===== src/rtl/mips_fetch_unit_pkg.sv =====
// Shared types and constants for the instruction-fetch stage.
package mips_fetch_unit_pkg;

    localparam int unsigned MIPS_PC_WIDTH    = 32;
    localparam int unsigned MIPS_INSTR_WIDTH = 32;
    localparam int unsigned FETCH_DEPTH_DEF  = 4;
    localparam int unsigned PC_STEP          = 4;

    typedef logic [MIPS_PC_WIDTH-1:0]    pc_t;
    typedef logic [MIPS_INSTR_WIDTH-1:0] instr_t;

    // One prefetch slot: the PC it was fetched from, the returned word and
    // whether memory has answered yet.
    typedef struct packed {
        pc_t    pc;
        instr_t instr;
        logic   filled;
    } fetch_entry_t;

endpackage


===== src/rtl/mips_fetch_unit_if.sv =====
// Fetch-stage bus: instruction-memory request/response, decode handshake and
// redirect. The fetch unit uses the master view, its environment the slave view.
interface mips_fetch_unit_if #(
    parameter int unsigned PC_WIDTH    = 32,
    parameter int unsigned INSTR_WIDTH = 32
);
    logic                   imem_req_valid;
    logic                   imem_req_ready;
    logic [PC_WIDTH-1:0]    imem_addr;
    logic                   imem_rsp_valid;
    logic [INSTR_WIDTH-1:0] imem_rsp_data;
    logic                   if_valid;
    logic                   if_ready;
    logic [INSTR_WIDTH-1:0] if_instr;
    logic [PC_WIDTH-1:0]    if_pc;
    logic                   redirect_valid;
    logic [PC_WIDTH-1:0]    redirect_pc;
    logic                   fetch_misalign_exc;

    modport master (
        output imem_req_valid, imem_addr, if_valid, if_instr, if_pc, fetch_misalign_exc,
        input  imem_req_ready, imem_rsp_valid, imem_rsp_data, if_ready, redirect_valid, redirect_pc
    );

    modport slave (
        input  imem_req_valid, imem_addr, if_valid, if_instr, if_pc, fetch_misalign_exc,
        output imem_req_ready, imem_rsp_valid, imem_rsp_data, if_ready, redirect_valid, redirect_pc
    );
endinterface


===== src/rtl/mips_fetch_unit_queue.sv =====
// Prefetch queue: circular buffer of fetch entries. Entries are allocated at
// issue (tail), filled in order as responses return (fill pointer) and popped
// by decode (head). Pointers carry a wrap bit so full/empty are unambiguous.
module mips_fetch_queue
    import mips_fetch_unit_pkg::*;
#(
    parameter  int unsigned FIFO_DEPTH = FETCH_DEPTH_DEF,
    localparam int unsigned PTR_W      = $clog2(FIFO_DEPTH),
    localparam int unsigned CNT_W      = PTR_W + 1
) (
    input  logic             clk,
    input  logic             rst_n,
    input  logic             i_alloc,
    input  pc_t              i_alloc_pc,
    input  logic             i_fill,
    input  instr_t           i_fill_instr,
    input  logic             i_pop,
    input  logic             i_flush,
    output pc_t              o_head_pc,
    output instr_t           o_head_instr,
    output logic             o_head_valid,
    output logic [CNT_W-1:0] o_alloc_cnt,
    output logic [CNT_W-1:0] o_unfilled_cnt
);

    fetch_entry_t     r_mem [FIFO_DEPTH];
    logic [PTR_W:0]   r_head;
    logic [PTR_W:0]   r_tail;
    logic [PTR_W:0]   r_fill;

    logic [PTR_W-1:0] w_head_idx;
    logic [PTR_W-1:0] w_tail_idx;
    logic [PTR_W-1:0] w_fill_idx;

    assign w_head_idx = r_head[PTR_W-1:0];
    assign w_tail_idx = r_tail[PTR_W-1:0];
    assign w_fill_idx = r_fill[PTR_W-1:0];

    // Storage and pointer update; flush frees everything, stale filled bits
    // are harmless because a slot is cleared again when it is reallocated.
    always_ff @(posedge clk or negedge rst_n) begin
        if (!rst_n) begin
            for (int unsigned i = 0; i < FIFO_DEPTH; i++) begin
                r_mem[i] <= '0;
            end
            r_head <= '0;
            r_tail <= '0;
            r_fill <= '0;
        end else if (i_flush) begin
            r_head <= '0;
            r_tail <= '0;
            r_fill <= '0;
        end else begin
            if (i_alloc) begin
                r_mem[w_tail_idx].pc     <= i_alloc_pc;
                r_mem[w_tail_idx].instr  <= '0;
                r_mem[w_tail_idx].filled <= 1'b0;
                r_tail                   <= r_tail + (PTR_W+1)'(1);
            end
            if (i_fill) begin
                r_mem[w_fill_idx].instr  <= i_fill_instr;
                r_mem[w_fill_idx].filled <= 1'b1;
                r_fill                   <= r_fill + (PTR_W+1)'(1);
            end
            if (i_pop) begin
                r_head <= r_head + (PTR_W+1)'(1);
            end
        end
    end

    assign o_head_pc      = r_mem[w_head_idx].pc;
    assign o_head_instr   = r_mem[w_head_idx].instr;
    assign o_head_valid   = (r_head != r_tail) && r_mem[w_head_idx].filled;
    assign o_alloc_cnt    = r_tail - r_head;
    assign o_unfilled_cnt = r_tail - r_fill;

endmodule


===== src/rtl/mips_fetch_unit.sv =====
// Decoupled instruction-fetch stage: PC register, request issue gating,
// discard counter for responses orphaned by a redirect, and redirect handling.
// Optional build macro MIPS_FETCH_ALIGN_CHK_EN: a misaligned redirect target
// raises fetch_misalign_exc for one cycle and freezes fetch until the next
// aligned redirect. Without it the target's low two bits are cleared.
module mips_fetch_unit
    import mips_fetch_unit_pkg::*;
#(
    parameter int unsigned         PC_WIDTH    = MIPS_PC_WIDTH,
    parameter int unsigned         INSTR_WIDTH = MIPS_INSTR_WIDTH,
    parameter int unsigned         FIFO_DEPTH  = FETCH_DEPTH_DEF,
    parameter logic [PC_WIDTH-1:0] RESET_PC    = '0
) (
    input logic               clk,
    input logic               rst_n,
    mips_fetch_unit_if.master bus
);

    localparam int unsigned CNT_W = $clog2(FIFO_DEPTH) + 1;

    logic [PC_WIDTH-1:0]    r_pc;
    logic [CNT_W-1:0]       r_discard_cnt;
    logic                   r_frozen;

    logic [CNT_W-1:0]       w_alloc_cnt;
    logic [CNT_W-1:0]       w_unfilled_cnt;
    logic [CNT_W:0]         w_occupancy;
    logic                   w_has_room;
    logic                   w_issue;
    logic                   w_accept;
    logic                   w_discarding;
    logic                   w_rsp_legal;
    logic                   w_fill;
    logic                   w_head_valid;
    logic                   w_if_valid;
    logic                   w_pop;
    logic [PC_WIDTH-1:0]    w_target;
    logic [PC_WIDTH-1:0]    w_head_pc;
    logic [INSTR_WIDTH-1:0] w_head_instr;
    logic [INSTR_WIDTH-1:0] w_rsp_data;

    // Outstanding entries plus responses still owed from before a redirect
    // both hold a slot, so together they bound the in-flight requests.
    assign w_occupancy = {1'b0, w_alloc_cnt} + {1'b0, r_discard_cnt};
    assign w_has_room  = w_occupancy < (CNT_W+1)'(FIFO_DEPTH);
    assign w_issue     = rst_n && !bus.redirect_valid && !r_frozen && w_has_room;
    assign w_accept    = w_issue && bus.imem_req_ready;

    assign w_discarding = (r_discard_cnt != '0);
    assign w_rsp_legal  = bus.imem_rsp_valid && (w_discarding || (w_unfilled_cnt != '0));
    assign w_fill       = bus.imem_rsp_valid && !w_discarding && (w_unfilled_cnt != '0)
                          && !bus.redirect_valid;
    assign w_rsp_data   = bus.imem_rsp_data;

    assign w_if_valid = w_head_valid && !bus.redirect_valid;
    assign w_pop      = w_if_valid && bus.if_ready;

    assign bus.imem_req_valid = w_issue;
    assign bus.imem_addr      = r_pc;
    assign bus.if_valid       = w_if_valid;
    assign bus.if_instr       = w_head_instr;
    assign bus.if_pc          = w_head_pc;

`ifdef MIPS_FETCH_ALIGN_CHK_EN
    logic r_misalign;
    logic w_misaligned;

    assign w_misaligned           = (bus.redirect_pc[1:0] != 2'b00);
    assign w_target               = bus.redirect_pc;
    assign bus.fetch_misalign_exc = r_misalign;

    // Misalign pulse for the cycle after the redirect; freeze until an aligned one.
    always_ff @(posedge clk or negedge rst_n) begin
        if (!rst_n) begin
            r_misalign <= 1'b0;
            r_frozen   <= 1'b0;
        end else begin
            r_misalign <= bus.redirect_valid && w_misaligned;
            if (bus.redirect_valid) begin
                r_frozen <= w_misaligned;
            end
        end
    end
`else
    assign w_target               = bus.redirect_pc & ~PC_WIDTH'(3);
    assign bus.fetch_misalign_exc = 1'b0;
    assign r_frozen               = 1'b0;
`endif

    // Program counter: redirect wins, otherwise step on an accepted request.
    always_ff @(posedge clk or negedge rst_n) begin
        if (!rst_n) begin
            r_pc <= RESET_PC;
        end else if (bus.redirect_valid) begin
            r_pc <= w_target;
        end else if (w_accept) begin
            r_pc <= r_pc + PC_WIDTH'(PC_STEP);
        end
    end

    // Discard counter: a redirect turns every unfilled entry into a response
    // to drop; a response arriving in that same cycle already belongs to the
    // old set, so it is netted off here instead of being counted and dropped later.
    always_ff @(posedge clk or negedge rst_n) begin
        if (!rst_n) begin
            r_discard_cnt <= '0;
        end else if (bus.redirect_valid) begin
            r_discard_cnt <= r_discard_cnt + w_unfilled_cnt - CNT_W'(w_rsp_legal);
        end else if (bus.imem_rsp_valid && w_discarding) begin
            r_discard_cnt <= r_discard_cnt - CNT_W'(1);
        end
    end

    a_rsp_legal: assert property (@(posedge clk) disable iff (!rst_n)
        bus.imem_rsp_valid |-> (w_discarding || (w_unfilled_cnt != '0)));

    mips_fetch_queue #(
        .FIFO_DEPTH (FIFO_DEPTH)
    ) u_queue (
        .clk            (clk),
        .rst_n          (rst_n),
        .i_alloc        (w_accept),
        .i_alloc_pc     (r_pc),
        .i_fill         (w_fill),
        .i_fill_instr   (w_rsp_data),
        .i_pop          (w_pop),
        .i_flush        (bus.redirect_valid),
        .o_head_pc      (w_head_pc),
        .o_head_instr   (w_head_instr),
        .o_head_valid   (w_head_valid),
        .o_alloc_cnt    (w_alloc_cnt),
        .o_unfilled_cnt (w_unfilled_cnt)
    );

endmodule


===== src/flat_wrapper.sv =====
// flat-port wrapper written by rule: the top's interface ports become plain ports
module mips_fetch_unit_flat import mips_fetch_unit_pkg::*;
#(
    parameter int unsigned         PC_WIDTH    = MIPS_PC_WIDTH,
    parameter int unsigned         INSTR_WIDTH = MIPS_INSTR_WIDTH,
    parameter int unsigned         FIFO_DEPTH  = FETCH_DEPTH_DEF,
    parameter logic [PC_WIDTH-1:0] RESET_PC    = '0
)
  (clk, rst_n, bus_imem_req_valid, bus_imem_addr, bus_if_valid, bus_if_instr, bus_if_pc, bus_fetch_misalign_exc, bus_imem_req_ready, bus_imem_rsp_valid, bus_imem_rsp_data, bus_if_ready, bus_redirect_valid, bus_redirect_pc);
  mips_fetch_unit_if #(.PC_WIDTH(PC_WIDTH), .INSTR_WIDTH(INSTR_WIDTH)) bus_i ();
  input logic clk;
  input logic rst_n;
  output wire logic [$bits(bus_i.imem_req_valid)-1:0] bus_imem_req_valid;
  output wire logic [$bits(bus_i.imem_addr)-1:0] bus_imem_addr;
  output wire logic [$bits(bus_i.if_valid)-1:0] bus_if_valid;
  output wire logic [$bits(bus_i.if_instr)-1:0] bus_if_instr;
  output wire logic [$bits(bus_i.if_pc)-1:0] bus_if_pc;
  output wire logic [$bits(bus_i.fetch_misalign_exc)-1:0] bus_fetch_misalign_exc;
  input wire logic [$bits(bus_i.imem_req_ready)-1:0] bus_imem_req_ready;
  input wire logic [$bits(bus_i.imem_rsp_valid)-1:0] bus_imem_rsp_valid;
  input wire logic [$bits(bus_i.imem_rsp_data)-1:0] bus_imem_rsp_data;
  input wire logic [$bits(bus_i.if_ready)-1:0] bus_if_ready;
  input wire logic [$bits(bus_i.redirect_valid)-1:0] bus_redirect_valid;
  input wire logic [$bits(bus_i.redirect_pc)-1:0] bus_redirect_pc;
  assign bus_imem_req_valid = bus_i.imem_req_valid;
  assign bus_imem_addr = bus_i.imem_addr;
  assign bus_if_valid = bus_i.if_valid;
  assign bus_if_instr = bus_i.if_instr;
  assign bus_if_pc = bus_i.if_pc;
  assign bus_fetch_misalign_exc = bus_i.fetch_misalign_exc;
  assign bus_i.imem_req_ready = bus_imem_req_ready;
  assign bus_i.imem_rsp_valid = bus_imem_rsp_valid;
  assign bus_i.imem_rsp_data = bus_imem_rsp_data;
  assign bus_i.if_ready = bus_if_ready;
  assign bus_i.redirect_valid = bus_redirect_valid;
  assign bus_i.redirect_pc = bus_redirect_pc;
  mips_fetch_unit #(.PC_WIDTH(PC_WIDTH), .INSTR_WIDTH(INSTR_WIDTH), .FIFO_DEPTH(FIFO_DEPTH), .RESET_PC(RESET_PC)) u_core (.clk(clk), .rst_n(rst_n), .bus(bus_i));
endmodule

===== config.mk =====
export PLATFORM = ihp-sg13g2
export DESIGN_NAME = mips_fetch_unit_flat
export DESIGN_NICKNAME = d
export VERILOG_FILES = /design/src/rtl/mips_fetch_unit_pkg.sv /design/src/rtl/mips_fetch_unit_if.sv /design/src/rtl/mips_fetch_unit_queue.sv /design/src/rtl/mips_fetch_unit.sv /design/src/flat_wrapper.sv
export SDC_FILE = /design/constraint.sdc
export NUM_CORES = 1
export LEC_CHECK = 0
export ABC_AREA = 0
export CORE_ASPECT_RATIO = 1.5
export CORE_MARGIN = 20
export CORE_UTILIZATION = 60
export CTS_BUF_LIST = sg13g2_buf_16
export CTS_CLUSTER_DIAMETER = 150
export CTS_CLUSTER_SIZE = 7
export DETAILED_ROUTE_END_ITERATION = 8
export DONT_BUFFER_PORTS = 1
export GPL_TIMING_DRIVEN = 1
export PLACE_DENSITY = 0.79
export SLEW_MARGIN = 5
export SYNTH_ARGS = -nofsm -noshare
export SYNTH_HDL_FRONTEND = slang
export SYNTH_HIERARCHICAL = 1
export SYNTH_SLANG_ARGS = --single-unit
export TNS_END_PERCENT = 50

===== constraint.sdc =====
create_clock -name clk -period 5.17 [get_ports clk]
set_input_delay 0 -clock clk [delete_from_list [all_inputs] [get_ports clk]]
set_output_delay 0 -clock clk [all_outputs]
set_load 0.05 [all_outputs]

==> results of run 1 <==
[cell type report]
| class | count | share of cell area [%] |
|---|---|---|
| Clock buffer | 58 | 8.55 |
| Multi-Input combinational cell | 824 | 34.7 |
| Clock inverter | 1 | 0.0177 |
| Sequential cell | 302 | 48.1 |
| Timing Repair Buffer | 207 | 7.36 |
| Tie cell | 11 | 0.259 |
| Inverter | 56 | 1.01 |
[power by group]
| part | switching, W | internal (W) |
|---|---|---|
| Combinational | 0.000514 | 0.000317 |
| Sequential | 0.000138 | 0.00350 |
| Clock | 0.000740 | 0.00163 |
| Total | 0.00139 | 0.00545 |
[routing by layer]
metal   track usage, %  share of wire (%)  vias to the layer above
Metal3            15.7                 42                      441
Metal5               0               0.14                        -
Metal1               -                  -                     5121
Metal2            29.3                 53                     5114
Metal4           0.378                5.3                        4
[worst max-delay path, cell delays in order, from the launching register on]
cell and delay, ns:
dfrbpq_1 0.17, buf_1 0.18, nand2b_1 0.15, nor2_1 0.05
o21ai_1 0.10, xnor2_1 0.13, or2_1 0.12, nor2_1 0.04
nor4_1 0.56, nor2b_2 0.30, nand3_1 0.32, buf_1 0.24
buf_1 0.20, buf_1 0.18, buf_1 0.18, nand3_1 0.08
o21ai_1 0.05
[registers in the layout, summed over array words and instances (netlist names)]
register               cells
u_core/u_queue/r_mem     260
u_core/u_queue/r_fill      3
u_core/r_discard_cnt       3
u_core/u_queue/r_tail      3
u_core/u_queue/r_head      3
u_core/bus.imem_addr      30
[cell usage in the layout, fill, tap and decap left out, types with 2 or more instances in the layout]
| cell type | count |
|---|---|
| xor2_1 | 12 |
| nor2_1 | 26 |
| nor2b_2 | 3 |
| buf_16 | 58 |
| mux2_1 | 131 |
| dfrbpq_1 | 302 |
| and2_1 | 5 |
| or2_1 | 10 |
| and3_1 | 3 |
| nor3_1 | 7 |
| nand2b_1 | 10 |
| nor4_1 | 10 |
| inv_2 | 3 |
| dlygate4sd3_1 | 84 |
| a21oi_2 | 30 |
| nor4_2 | 3 |
| xnor2_1 | 23 |
| o21ai_1 | 97 |
| nand2_1 | 225 |
| tielo | 11 |
| a21o_1 | 6 |
| or4_1 | 7 |
| nor3_2 | 4 |
| nor2b_1 | 9 |
| a21oi_1 | 51 |
| mux4_1 | 65 |
| nor2_2 | 2 |
| nand3_1 | 57 |
| inv_1 | 54 |
| nand3b_1 | 4 |
| nand4_1 | 7 |
| a22oi_1 | 13 |
| buf_1 | 122 |
[through the flow]
| stage | std cells | setup WS (ns) | utilization [%] |
|---|---|---|---|
| global placement | 1308 | 2.10 | 59.8 |
| detailed placement | 1308 | 2.02 | 59.8 |
| global route | 1459 | 1.73 | 68.9 |
| CTS | 1451 | 2.01 | 68.8 |
| floorplan | 1291 | 3.22 | - |
| finish | 1459 | 1.97 | 68.9 |
[synthesized netlist by cell type, drive strengths merged (10+ instances only)]
| library cell | n | area share (%) |
|---|---|---|
| xnor2 | 23 | 1.2 |
| inv | 56 | 1.1 |
| nor4 | 13 | 0.64 |
| nor2b | 12 | 0.44 |
| or2 | 10 | 0.33 |
| a21oi | 81 | 3.3 |
| mux2 | 131 | 8.7 |
| dfrbpq | 302 | 54 |
| a22oi | 13 | 0.52 |
| nand2b | 11 | 0.39 |
| nor3 | 11 | 0.47 |
| xor2 | 12 | 0.64 |
| nand3 | 57 | 1.9 |
| nand2 | 226 | 6.0 |
| nor2 | 28 | 0.77 |
| buf | 98 | 5.3 |
| mux4 | 65 | 9.1 |
| o21ai | 97 | 3.2 |
[kinds of logic after synthesis]
kind of cell / Yosys count
flip-flops: 302
AND/OR/NAND/NOR: 395
XOR/XNOR: 35
multiplexers: 196
AO/OA/AOI/OAI: 198
buffers and inverters: 154
other: 1
[worst max-delay path by stage]
stage | start | endpoint | slack (ns) | cells after the start
6_report | u_core/u_queue/r_tail[0] | u_core/u_queue/r_mem[90] | 1.97 | 16
5_1_grt | u_core/u_queue/r_tail[0] | u_core/u_queue/r_mem[90] | 1.73 | 16
4_1_cts | u_core/u_queue/r_tail[0] | u_core/u_queue/r_mem[90] | 2.01 | 16
3_5_place_dp | u_core/u_queue/r_tail[0] | u_core/u_queue/r_mem[90] | 2.02 | 16
3_3_place_gp | u_core/u_queue/r_tail[0] | u_core/u_queue/r_mem[91] | 2.10 | 16
2_1_floorplan | u_core/u_queue/r_head[0] | u_core/u_queue/r_mem[196] | 3.22 | 15
==> reports/metrics.json, run 1 <==
{
  "run_status": "finished, violations left",
  "failed_checks": "negative hold slack",
  "hp-class": "in -> async",
  "crit-reg2reg-launch": "u_core/u_queue/r_tail[0]",
  "cts.sink_count": 302,
  "cts.reportedPaths.clkPinSlew_ns": 0.02,
  "setup_viol": 0,
  "multiInputGateArea_um2": 10700,
  "power_per_cell_area_nw_per_um2": 222,
  "route.final.wire_length_um": 54300,
  "synth.cell_area_um2": 27200,
  "post_cts_resize_count": 0,
  "path_max_fanout": 8,
  "rr_endpoint": "u_core/u_queue/r_mem[90]",
  "clk_latency_ns": 0.27,
  "port_buffers": 0,
  "final_count_of_hold_timing_violations": 26,
  "tap-cell-count": 0,
  "synth-xor-area-share_pct": 1.87,
  "synth_warnings": 5,
  "critPathLaunchType": "flip-flop",
  "finalPower_w": 0.00684,
  "worst-endpoint-required_ns": 5.31,
  "route.antenna.remaining_nets": 0,
  "cts_buffer_depth": 3,
  "design.final.nets": 1525,
  "detail_route.wirelength.metal2_um": 28800,
  "initial_utilization_pct": 61.0,
  "average_size_of_a_mapped_cell_um2": 21.3,
  "n_antenna_cell": 0,
  "nFillCells": 1758,
  "first_pass_grt_wire_length_um": 81500,
  "grt_remaining_overflow": 0,
  "tritoncts_clock_tree": "done",
  "power.leakage_nw": 1130,
  "first_global_vias": 10668,
  "worst-slew-pin-transition_ns": 0.765,
  "core_area_um2": 44700,
  "placement.cell_area_um2": 26700,
  "max_freq_mhz": 313,
  "slew_headroom_pct": 69.5,
  "synth.distinct_cells": 39,
  "metal3_length_um": 22600,
  "most_frequently_used_flop_master_after_synthesis": "dfrbpq_1",
  "final_critical_delay_including_setup_and_external_delays_ns": 3.20,
  "compound_gate_fraction_of_synth_area_pct": 7.38,
  "place.gp.congestion": 0.514,
  "antenna_violations_before_repair": 0,
  "grt_usage_pct": 11.0,
  "setup-tns-final_ns": 0,
  "timing.clock.skew_ns": 0.00433,
  "fanout_violations": 0,
  "detailroute.wirelength.metal4_um": 2860,
  "r2r_setup_slack_ns": 1.97,
  "ctsHtreeMaxLevel": 3,
  "cap_viol_max_count": 0,
  "timing.final.max_slew_violations": 0,
  "holdBufCountCts": 84,
  "die_height_um": 301,
  "post_synthesis_sequential_area_ratio_pct": 54.3,
  "main_combinational_cell_family_by_area_after_synthesis": "multiplexers",
  "layout-drive-gt1-share_pct": 7.27,
  "die_width_um": 214,
  "path_class": "reg -> reg",
  "floorplan.rows": 68,
  "design.die.area_um2": 64400,
  "muxShareOfSynthArea_pct": 17.8,
  "drcViolationCount": 0,
  "area.growth.synth_to_final_pct": 13.0,
  "grt_setup_unrepaired": "no",
  "worst_setup_path_end_kind": "flip-flop",
  "synthCells": 1281,
  "dp.final_hpwl_um": 35900,
  "cts-root-buf": "buf_16",
  "layout.cell_area.non_filler_um2": 30800,
  "regArea_um2": 14800,
  "cts_buffers": 53,
  "dr.pass1.iters": 5,
  "ys_seq_elements": 302,
  "wl_per_cell_um": 37.2,
  "power.ir.vdd_worst_mv": 2.55,
  "grt_start_max_net_pins": 285,
  "ios": 169,
  "total_via_count_after_detailed_routing": 10680,
  "depth_of_the_worst_register_to_register_path": 16,
  "worst_case_hold_slack_ns": -0.102,
  "post_cts_setup_buffers": 0,
  "routed_via_density": 7.32,
  "detailedRoute.firstIterationViolations": 686,
  "min_period_over_period_pct": 61.8,
  "synth_simple_gate_area_share_pct": 12.2,
  "crit_arrival_ns": 3.34
}
Note: power is estimated with default switching activity, not from simulation.
==> run 2, diff against run 1 <==
ABC_AREA = 1   (was 0)
CORE_UTILIZATION = 57   (was 60)
clock period = 2.8 ns   (was 5.17 ns; I/O delays follow)
==> run 2 against run 1 <==
The run still ends with negative hold slack unresolved; count of clock-buffer cells in the layout unchanged; total power increased by 100%; first-iteration DRC count increased by 13%; via count increased by 23%; clock skew increased by 0.0012 ns; core utilization decreased by 2.3 points; critical path type unchanged; critical endpoint is now u_core/bus.imem_addr[31].
==> reports/metrics.json, run 2 <==
{
  "post-synth-top-area-cell": "dfrbpq_1",
  "average_size_of_a_mapped_cell": {"value": 15.1, "unit": "um2", "change": "-29%"},
  "area.growth.synth_to_final_pct": 14.2,
  "most_frequently_used_flop_master_after_synthesis": "dfrbpq_1",
  "grt_start_max_net_pins": {"value": 304, "change": "+6.7%"},
  "routed_via_density": {"value": 6.42, "change": "-12%"},
  "synth_area_leaders": "dfrbpq_1 (53%), nand2_1 (12%), o21ai_1 (8.5%), nor2_1 (4.1%), a22oi_1 (3.5%)",
  "initial_utilization": {"value": 58.3, "unit": "%", "change": "-2.7 points"},
  "min_period_over_period": {"value": 89.3, "unit": "%", "change": "+27 points"},
  "fin_cells": {"value": 2052, "change": "+41%"},
  "slew_headroom": {"value": 74.0, "unit": "%", "change": "+4.5 points"},
  "fanout_violations": {"value": 0, "change": "unchanged"},
  "synth.distinct_cells": {"value": 30, "change": "-23%"},
  "timing.final.max_slew_violations": {"value": 0, "change": "unchanged"},
  "worst_setup_path_end_kind": "flip-flop",
  "finalPower": {"value": 0.0137, "unit": "W", "change": "+100%"},
  "grt_usage": {"value": 10.8, "unit": "%", "change": "-0.20 points"},
  "total_via_count_after_detailed_routing": {"value": 13180, "change": "+23%"},
  "regMostFlops": "u_core/u_queue/r_mem",
  "ios": {"value": 169, "change": "unchanged"},
  "dp.final_hpwl": {"value": 39500, "unit": "um", "change": "+9.9%"},
  "die_height": {"value": 310, "unit": "um", "change": "+3.0%"},
  "yosysMostFrequentCell": "nand2_1",
  "max_freq": {"value": 400, "unit": "MHz", "change": "+28%"},
  "post_synth_most_frequent_cells": "nand2_1 (453), dfrbpq_1 (302), o21ai_1 (260), inv_1 (166), nor2_1 (158)",
  "drcViolationCount": {"value": 0, "change": "unchanged"},
  "failed_checks": "negative hold slack",
  "detailedRoute.firstIterationViolations": {"value": 775, "change": "+13%"},
  "post_synthesis_sequential_area_ratio": {"value": 53.4, "unit": "%", "change": "-0.89 points"},
  "cts_buffer_depth": {"value": 3, "change": "unchanged"},
  "floorplan.rows": {"value": 70, "change": "+2.9%"},
  "tap-cell-count": {"value": 0, "change": "unchanged"},
  "worst_case_hold_slack": {"value": -0.124, "unit": "ns", "change": "-0.0226 ns"},
  "route.final.wire_length": {"value": 56300, "unit": "um", "change": "+3.7%"},
  "synth_warnings": {"value": 5, "change": "unchanged"},
  "synth.cell_area": {"value": 27700, "unit": "um2", "change": "+1.7%"},
  "timing.clock.skew": {"value": 0.00557, "unit": "ns", "change": "+0.00125 ns"},
  "number_of_flip_flops_under_the_largest_register_name": {"value": 260, "change": "unchanged"},
  "ctsHtreeMaxLevel": {"value": 3, "change": "unchanged"},
  "synthCells": {"value": 1840, "change": "+44%"},
  "cts.reportedPaths.clkPinSlew": {"value": 0.02, "unit": "ns", "change": "about the same"},
  "ys_seq_elements": {"value": 302, "change": "unchanged"},
  "depth_of_the_worst_register_to_register_path": {"value": 16, "change": "unchanged"},
  "setup_viol": {"value": 0, "change": "unchanged"},
  "grt_setup_unrepaired": "no",
  "setup-tns-final": {"value": 0, "unit": "ns", "change": "unchanged"},
  "cts_buffers": {"value": 53, "change": "unchanged"},
  "antenna_violations_before_repair": {"value": 0, "change": "unchanged"},
  "critPathLaunchType": "flip-flop",
  "die_width": {"value": 220, "unit": "um", "change": "+2.8%"},
  "design.die.area": {"value": 68200, "unit": "um2", "change": "+5.9%"},
  "first_pass_grt_wire_length": {"value": 88000, "unit": "um", "change": "+8.0%"},
  "path_max_fanout": {"value": 5, "change": "-3"},
  "crit-reg2reg-launch": "u_core/bus.imem_addr[3]",
  "n_antenna_cell": {"value": 0, "change": "unchanged"},
  "route.antenna.remaining_nets": {"value": 0, "change": "unchanged"},
  "rr_endpoint": "u_core/bus.imem_addr[31]",
  "first_global_vias": {"value": 12778, "change": "+20%"},
  "final_critical_delay_including_setup_and_external_delays": {"value": 2.50, "unit": "ns", "change": "-0.697 ns"},
  "tritoncts_clock_tree": "done",
  "cap_viol_max_count": {"value": 0, "change": "unchanged"},
  "dr.pass1.iters": {"value": 4, "change": "-1"},
  "cts.sink_count": {"value": 302, "change": "unchanged"},
  "placement.cell_area": {"value": 27800, "unit": "um2", "change": "+4.0%"},
  "layout.cells.most_common": "nand2_1",
  "layout.cell_area.non_filler": {"value": 31600, "unit": "um2", "change": "+2.7%"},
  "r2r_setup_slack": {"value": 0.30, "unit": "ns", "change": "-1.67 ns"},
  "worst-endpoint-required": {"value": 2.95, "unit": "ns", "change": "-2.36 ns"},
  "design.final.nets": {"value": 2118, "change": "+39%"},
  "power.leakage": {"value": 1210, "unit": "nW", "change": "+7.3%"},
  "wl_per_cell": {"value": 27.5, "unit": "um", "change": "-26%"},
  "grt_remaining_overflow": {"value": 0, "change": "unchanged"},
  "place.gp.congestion": {"value": 0.560, "change": "+9.0%"},
  "layout-drive-gt1-share": {"value": 4.53, "unit": "%", "change": "-2.7 points"},
  "clk_latency": {"value": 0.27, "unit": "ns", "change": "about the same"},
  "post-synth-top-area-fraction": {"value": 53.4, "unit": "%", "change": "-0.89 points"},
  "worst-slew-pin-transition": {"value": 0.652, "unit": "ns", "change": "-0.113 ns"},
  "post-place-cells": {"value": 1915, "change": "+46%"},
  "final_count_of_hold_timing_violations": {"value": 43, "change": "+65%"},
  "hp-class": "in -> async",
  "power_per_cell_area": {"value": 434, "unit": "nW/um2", "change": "+95%"},
  "run_status": "finished, violations left",
  "cts-root-buf": "buf_16",
  "share_of_the_core_filled_with_cells_in_the_final_layout": {"value": 66.6, "unit": "%", "change": "-2.3 points"},
  "path_class": "reg -> reg",
  "layout.cells.most_common_list": "nand2_1 (453), dfrbpq_1 (302), o21ai_1 (260), buf_1 (202), inv_1 (167)",
  "crit_arrival": {"value": 2.64, "unit": "ns", "change": "-0.70 ns"},
  "core_area": {"value": 47500, "unit": "um2", "change": "+6.4%"},
  "port_buffers": {"value": 0, "change": "unchanged"},
  "power.ir.vdd_worst": {"value": 9.18, "unit": "mV", "change": "+260%"}
}
## run 2: cell types whose count changed in the layout (fill, tap and decap cells not counted), moves of 62 or more
cell	previous run	this run
o21ai_1	97	260
nor2_1	26	158
mux4_1	65	0
buf_1	122	202
a22oi_1	13	90
mux2_1	131	0
inv_1	54	167
nand2_1	225	453
nor2b_1	9	71
## run 2: area by class of cell
class,count,area (um2)
Clock inverter,1,5.44
Clock buffer,58,2630
Tie cell,5,36.3
Multi-Input combinational cell,1239,10600
Inverter,173,962
Fill cell,2223,15900
Sequential cell,302,14800
Timing Repair Buffer,274,2620
## run 2: worst max-delay path: stages, from the launching register on
cell and delay, ns:
dfrbpq_1 0.18, nand3_1 0.19, nor3_2 0.15, nand4_1 0.18, nor3_2 0.16, nand4_1 0.23
nor3_2 0.20, nand4_1 0.13, buf_2 0.13, nor3_2 0.12, nand4_1 0.12, buf_4 0.13
nor3_2 0.14, nand3_1 0.15, nand2b_2 0.05, nand3_1 0.07, nand2_1 0.05
## run 2: power breakdown
part | total [W] | internal (W) | switching [W]
combinational | 0.00225 | 0.000608 | 0.00164
clock | 0.00436 | 0.00301 | 0.00135
sequential | 0.00711 | 0.00679 | 0.000324
total | 0.0137 | 0.0104 | 0.00332
## run 2: worst max-delay path by stage
stage          slack, ns  cells after the start                     from                        to
2_1_floorplan       0.26                     14  u_core/bus.imem_addr[2]  u_core/bus.imem_addr[31]
3_3_place_gp        0.19                     14  u_core/bus.imem_addr[3]  u_core/bus.imem_addr[31]
3_5_place_dp         0.1                     14  u_core/bus.imem_addr[3]  u_core/bus.imem_addr[31]
4_1_cts             0.07                     14  u_core/bus.imem_addr[3]  u_core/bus.imem_addr[31]
5_1_grt             0.09                     16  u_core/bus.imem_addr[3]  u_core/bus.imem_addr[31]
6_report            0.30                     16  u_core/bus.imem_addr[3]  u_core/bus.imem_addr[31]
## run 2: kinds of logic (layout without fill, tap and decap cells)
group | count (synthesis) | count (layout) | synth area share (%)
buffers and inverters | 298 | 506 | 8.39
DFF | 302 | 302 | 53.4
other | 1 | 5 | 0.0262
AOI/OAI and AO/OA | 431 | 431 | 14.8
and+or+nand+nor | 779 | 779 | 21.9
xor gates and xnor gates | 29 | 29 | 1.52
## run 2: what timing repair did
item | in CTS | in global routing
setup endpoints to repair | 0 | 6
hold buffers | 68 | 0
setup buffers | 0 | 4
gates resized for setup | 0 | 0
hold endpoints to repair | 169 | 0
## run 2: metal layers
| layer | up-vias | part of all wire [%] | global-route usage (%) | wire length, um |
|---|---|---|---|---|
| Metal5 | - | 0.030 | 0 | 17 |
| Metal4 | 4 | 4.7 | 0.261 | 2620 |
| Metal3 | 449 | 43 | 15.9 | 24000 |
| Metal2 | 6120 | 53 | 28.3 | 29700 |
| Metal1 | 6607 | - | - | - |
## run 2: metrics by stage
stage	hold WS, ns	worst slack, ns
after floorplan	0.0970	0.264
after global placement	0.0876	0.187
after detailed placement	0.0895	0.0951
after CTS	0.0109	0.0697
after global routing	0.0174	0.0921
final	-0.124	0.301
==> run 3, diff against run 2 <==
ABC_AREA = unset   (was 1)
ABC_CLOCK_PERIOD_IN_PS = 2800   (was unset)
CORE_UTILIZATION = 56   (was 57)
PLACE_DENSITY = 0.78   (was 0.79)
==> run 3 against run 2 <==
The flow still finishes with violations (negative hold slack); core utilization down 1.1 points; routed wire length down 0.55%; cell area shrank 1.6%; sequential share of layout area rose by 0.78 points; fmax fell by 2.7%; largest cell class unchanged.
==> reports/metrics.json, run 3 (synthesis results as in run 1) <==
{
  "dr.pass1.iters": {"value": 5, "change": "+1"},
  "initial_utilization": {"value": 57.3, "unit": "%", "change": "-0.96 points"},
  "min_period_over_period": {"value": 91.7, "unit": "%", "change": "+2.4 points"},
  "ctsHtreeMaxLevel": {"value": 3, "change": "unchanged"},
  "layout-drive-gt1-share": {"value": 8.42, "unit": "%", "change": "+3.9 points"},
  "die_width": {"value": 220, "unit": "um", "change": "about the same"},
  "layout.cell_area.non_filler": {"value": 31100, "unit": "um2", "change": "-1.6%"},
  "antenna_violations_before_repair": {"value": 0, "change": "unchanged"},
  "area.growth.synth_to_final": {"value": 14.2, "unit": "%", "change": "about the same"},
  "grt_setup_unrepaired": "no",
  "tritoncts_clock_tree": "done",
  "timing.final.max_slew_violations": {"value": 0, "change": "unchanged"},
  "share_of_the_core_filled_with_cells_in_the_final_layout": {"value": 65.5, "unit": "%", "change": "-1.1 points"},
  "routed_via_density": {"value": 7.30, "change": "+14%"},
  "layout.cells.most_common_list": "dfrbpq_1 (302), nand2_1 (225), mux2_1 (131), buf_1 (123), o21ai_1 (97)",
  "route.antenna.remaining_nets": {"value": 0, "change": "unchanged"},
  "grt_usage": {"value": 10.6, "unit": "%", "change": "-0.14 points"},
  "n_antenna_cell": {"value": 0, "change": "unchanged"},
  "cap_viol_max_count": {"value": 0, "change": "unchanged"},
  "wl_per_cell": {"value": 37.8, "unit": "um", "change": "+38%"},
  "hp-class": "in -> async",
  "grt_remaining_overflow": {"value": 0, "change": "unchanged"},
  "drcViolationCount": {"value": 0, "change": "unchanged"},
  "detailroute.wirelength.metal4": {"value": 2720, "unit": "um", "change": "+3.6%"},
  "setup_viol": {"value": 0, "change": "unchanged"},
  "port_buffers": {"value": 0, "change": "unchanged"},
  "power.leakage": {"value": 1290, "unit": "nW", "change": "+6.5%"},
  "number_of_flip_flops_under_the_largest_register_name": {"value": 260, "change": "unchanged"},
  "final_critical_delay_including_setup_and_external_delays": {"value": 2.57, "unit": "ns", "change": "+0.0685 ns"},
  "timing.clock.skew": {"value": 0.00585, "unit": "ns", "change": "+0.000273 ns"},
  "worst_case_hold_slack": {"value": -0.107, "unit": "ns", "change": "+0.0170 ns"},
  "power_per_cell_area": {"value": 407, "unit": "nW/um2", "change": "-6.3%"},
  "layout.cells.most_common": "dfrbpq_1",
  "first_global_vias": {"value": 10839, "change": "-15%"},
  "cts-root-buf": "buf_16",
  "cts_buffers": {"value": 53, "change": "unchanged"},
  "worst-slew-pin-transition": {"value": 0.601, "unit": "ns", "change": "-0.0511 ns"},
  "max_freq": {"value": 389, "unit": "MHz", "change": "-2.7%"},
  "path_class": "reg -> reg",
  "route.final.wire_length": {"value": 56000, "unit": "um", "change": "-0.55%"},
  "cts_buffer_depth": {"value": 3, "change": "unchanged"},
  "clk_latency": {"value": 0.27, "unit": "ns", "change": "about the same"},
  "critPathLaunchType": "flip-flop",
  "cts.sink_count": {"value": 302, "change": "unchanged"},
  "fanout_violations": {"value": 0, "change": "unchanged"},
  "place.gp.congestion": {"value": 0.523, "change": "-6.6%"},
  "ios": {"value": 169, "change": "unchanged"},
  "detailedRoute.firstIterationViolations": {"value": 771, "change": "-0.52%"},
  "design.die.area": {"value": 68200, "unit": "um2", "change": "about the same"},
  "regMostFlops": "u_core/u_queue/r_mem",
  "total_via_count_after_detailed_routing": {"value": 10834, "change": "-18%"},
  "floorplan.rows": {"value": 70, "change": "unchanged"},
  "worst-endpoint-required": {"value": 2.94, "unit": "ns", "change": "about the same"},
  "power.ir.vdd_worst": {"value": 6.10, "unit": "mV", "change": "-34%"},
  "tap-cell-count": {"value": 0, "change": "unchanged"},
  "die_height": {"value": 310, "unit": "um", "change": "about the same"},
  "worst_setup_path_end_kind": "flip-flop",
  "placement.cell_area": {"value": 27000, "unit": "um2", "change": "-2.9%"},
  "design.final.nets": {"value": 1550, "change": "-27%"},
  "run_status": "finished, violations left",
  "finalPower": {"value": 0.0127, "unit": "W", "change": "-7.8%"},
  "detail_route.wirelength.metal2": {"value": 30300, "unit": "um", "change": "+2.0%"},
  "setup-tns-final": {"value": 0, "unit": "ns", "change": "unchanged"},
  "grt_start_max_net_pins": {"value": 297, "change": "-2.3%"},
  "dp.final_hpwl": {"value": 37300, "unit": "um", "change": "-5.5%"},
  "final_count_of_hold_timing_violations": {"value": 125, "change": "+190%"},
  "cts.reportedPaths.clkPinSlew": {"value": 0.02, "unit": "ns", "change": "about the same"},
  "metal3_length": {"value": 23000, "unit": "um", "change": "-4.2%"},
  "first_pass_grt_wire_length": {"value": 84000, "unit": "um", "change": "-4.6%"},
  "core_area": {"value": 47500, "unit": "um2", "change": "unchanged"},
  "failed_checks": "negative hold slack",
  "crit_arrival": {"value": 2.71, "unit": "ns", "change": "+0.07 ns"},
  "slew_headroom": {"value": 76.0, "unit": "%", "change": "+2.0 points"},
  "path_max_fanout": {"value": 8, "change": "+3"}
}
## run 3: changes by cell type in the layout (fill, tap and decap cells not counted), moves of 65 or more
| cell | previous run | this run |
|---|---|---|
| a22oi_1 | 90 | 13 |
| mux2_1 | 0 | 131 |
| o21ai_1 | 260 | 97 |
| inv_1 | 167 | 54 |
| mux4_1 | 0 | 65 |
| nor2_1 | 158 | 26 |
| buf_1 | 202 | 123 |
| nand2_1 | 453 | 225 |
## run 3: power breakdown
group / internal (W) / total (W) / switching, W
registers: 0.00647 / 0.00672 / 0.000254
clock network: 0.00301 / 0.00438 / 0.00137
logic: 0.000593 / 0.00155 / 0.000955
## run 3: path summary, 6_finish.rpt
path	startpoint	to	slack, ns	cells after the start
max	u_core/u_queue/r_head[0]	u_core/u_queue/r_mem[242]	0.23	13
min	rst_n	u_core/u_queue/r_mem[86]	-0.11	0
max reg2reg	u_core/u_queue/r_head[0]	u_core/u_queue/r_mem[242]	0.23	13
min reg2reg	u_core/u_queue/r_mem[75]	u_core/u_queue/r_mem[75]	0.29	2
max in group asynchronous	rst_n	u_core/u_queue/r_mem[223]	2.39	1
min in group clk	bus_redirect_valid	u_core/bus.imem_addr[28]	-0.02	3
## run 3: critical path, stage by stage (launching register included)
cell and delay [ns]:
dfrbpq_1 0.26, nor2b_1 0.19, o21ai_1 0.11, xor2_1 0.12, nor2b_1 0.12, and3_1 0.17, nand2_2 0.14, inv_2 0.11
nor2b_2 0.13, nand3_1 0.14, buf_1 0.24, buf_1 0.26, buf_1 0.25, mux2_1 0.20
## run 3: per-layer routing
metal   vias up  share of wire (%)  GRT usage [%]
Metal3      399                 41           15.0
Metal1     5188                  -              -
Metal4        4                4.8          0.401
Metal5        -              0.046              0
Metal2     5243                 54           28.6
## run 3: what timing repair did
| action | in CTS | in global routing |
|---|---|---|
| hold buffers | 88 | 1 |
| setup buffers | 0 | 0 |
| setup endpoints to repair | 0 | 0 |
| endpoints found under the hold margin | 172 | 1 |
| gates resized for setup | 0 | 0 |
## run 3: cell type report
| class | count | area, um2 |
|---|---|---|
| tie cells | 11 | 79.8 |
| repair buffers | 232 | 2590 |
| clock buffers | 58 | 2630 |
| fillers | 1969 | 16400 |
| flip-flops and latches | 302 | 14800 |
| clock inverters | 1 | 5.44 |
| inverters | 56 | 310 |
| multi-input cells | 824 | 10700 |
## run 3: metrics by stage
step / worst slack, ns / hold WS (ns) / std cells
3_3_place_gp: 0.316 / 0.0992 / 1331
2_1_floorplan: 0.848 / 0.0956 / 1291
4_1_cts: 0.262 / 0.0000246 / 1479
5_1_grt: 0.0130 / 0.0303 / 1484
6_report: 0.233 / -0.107 / 1484
3_5_place_dp: 0.286 / 0.100 / 1332
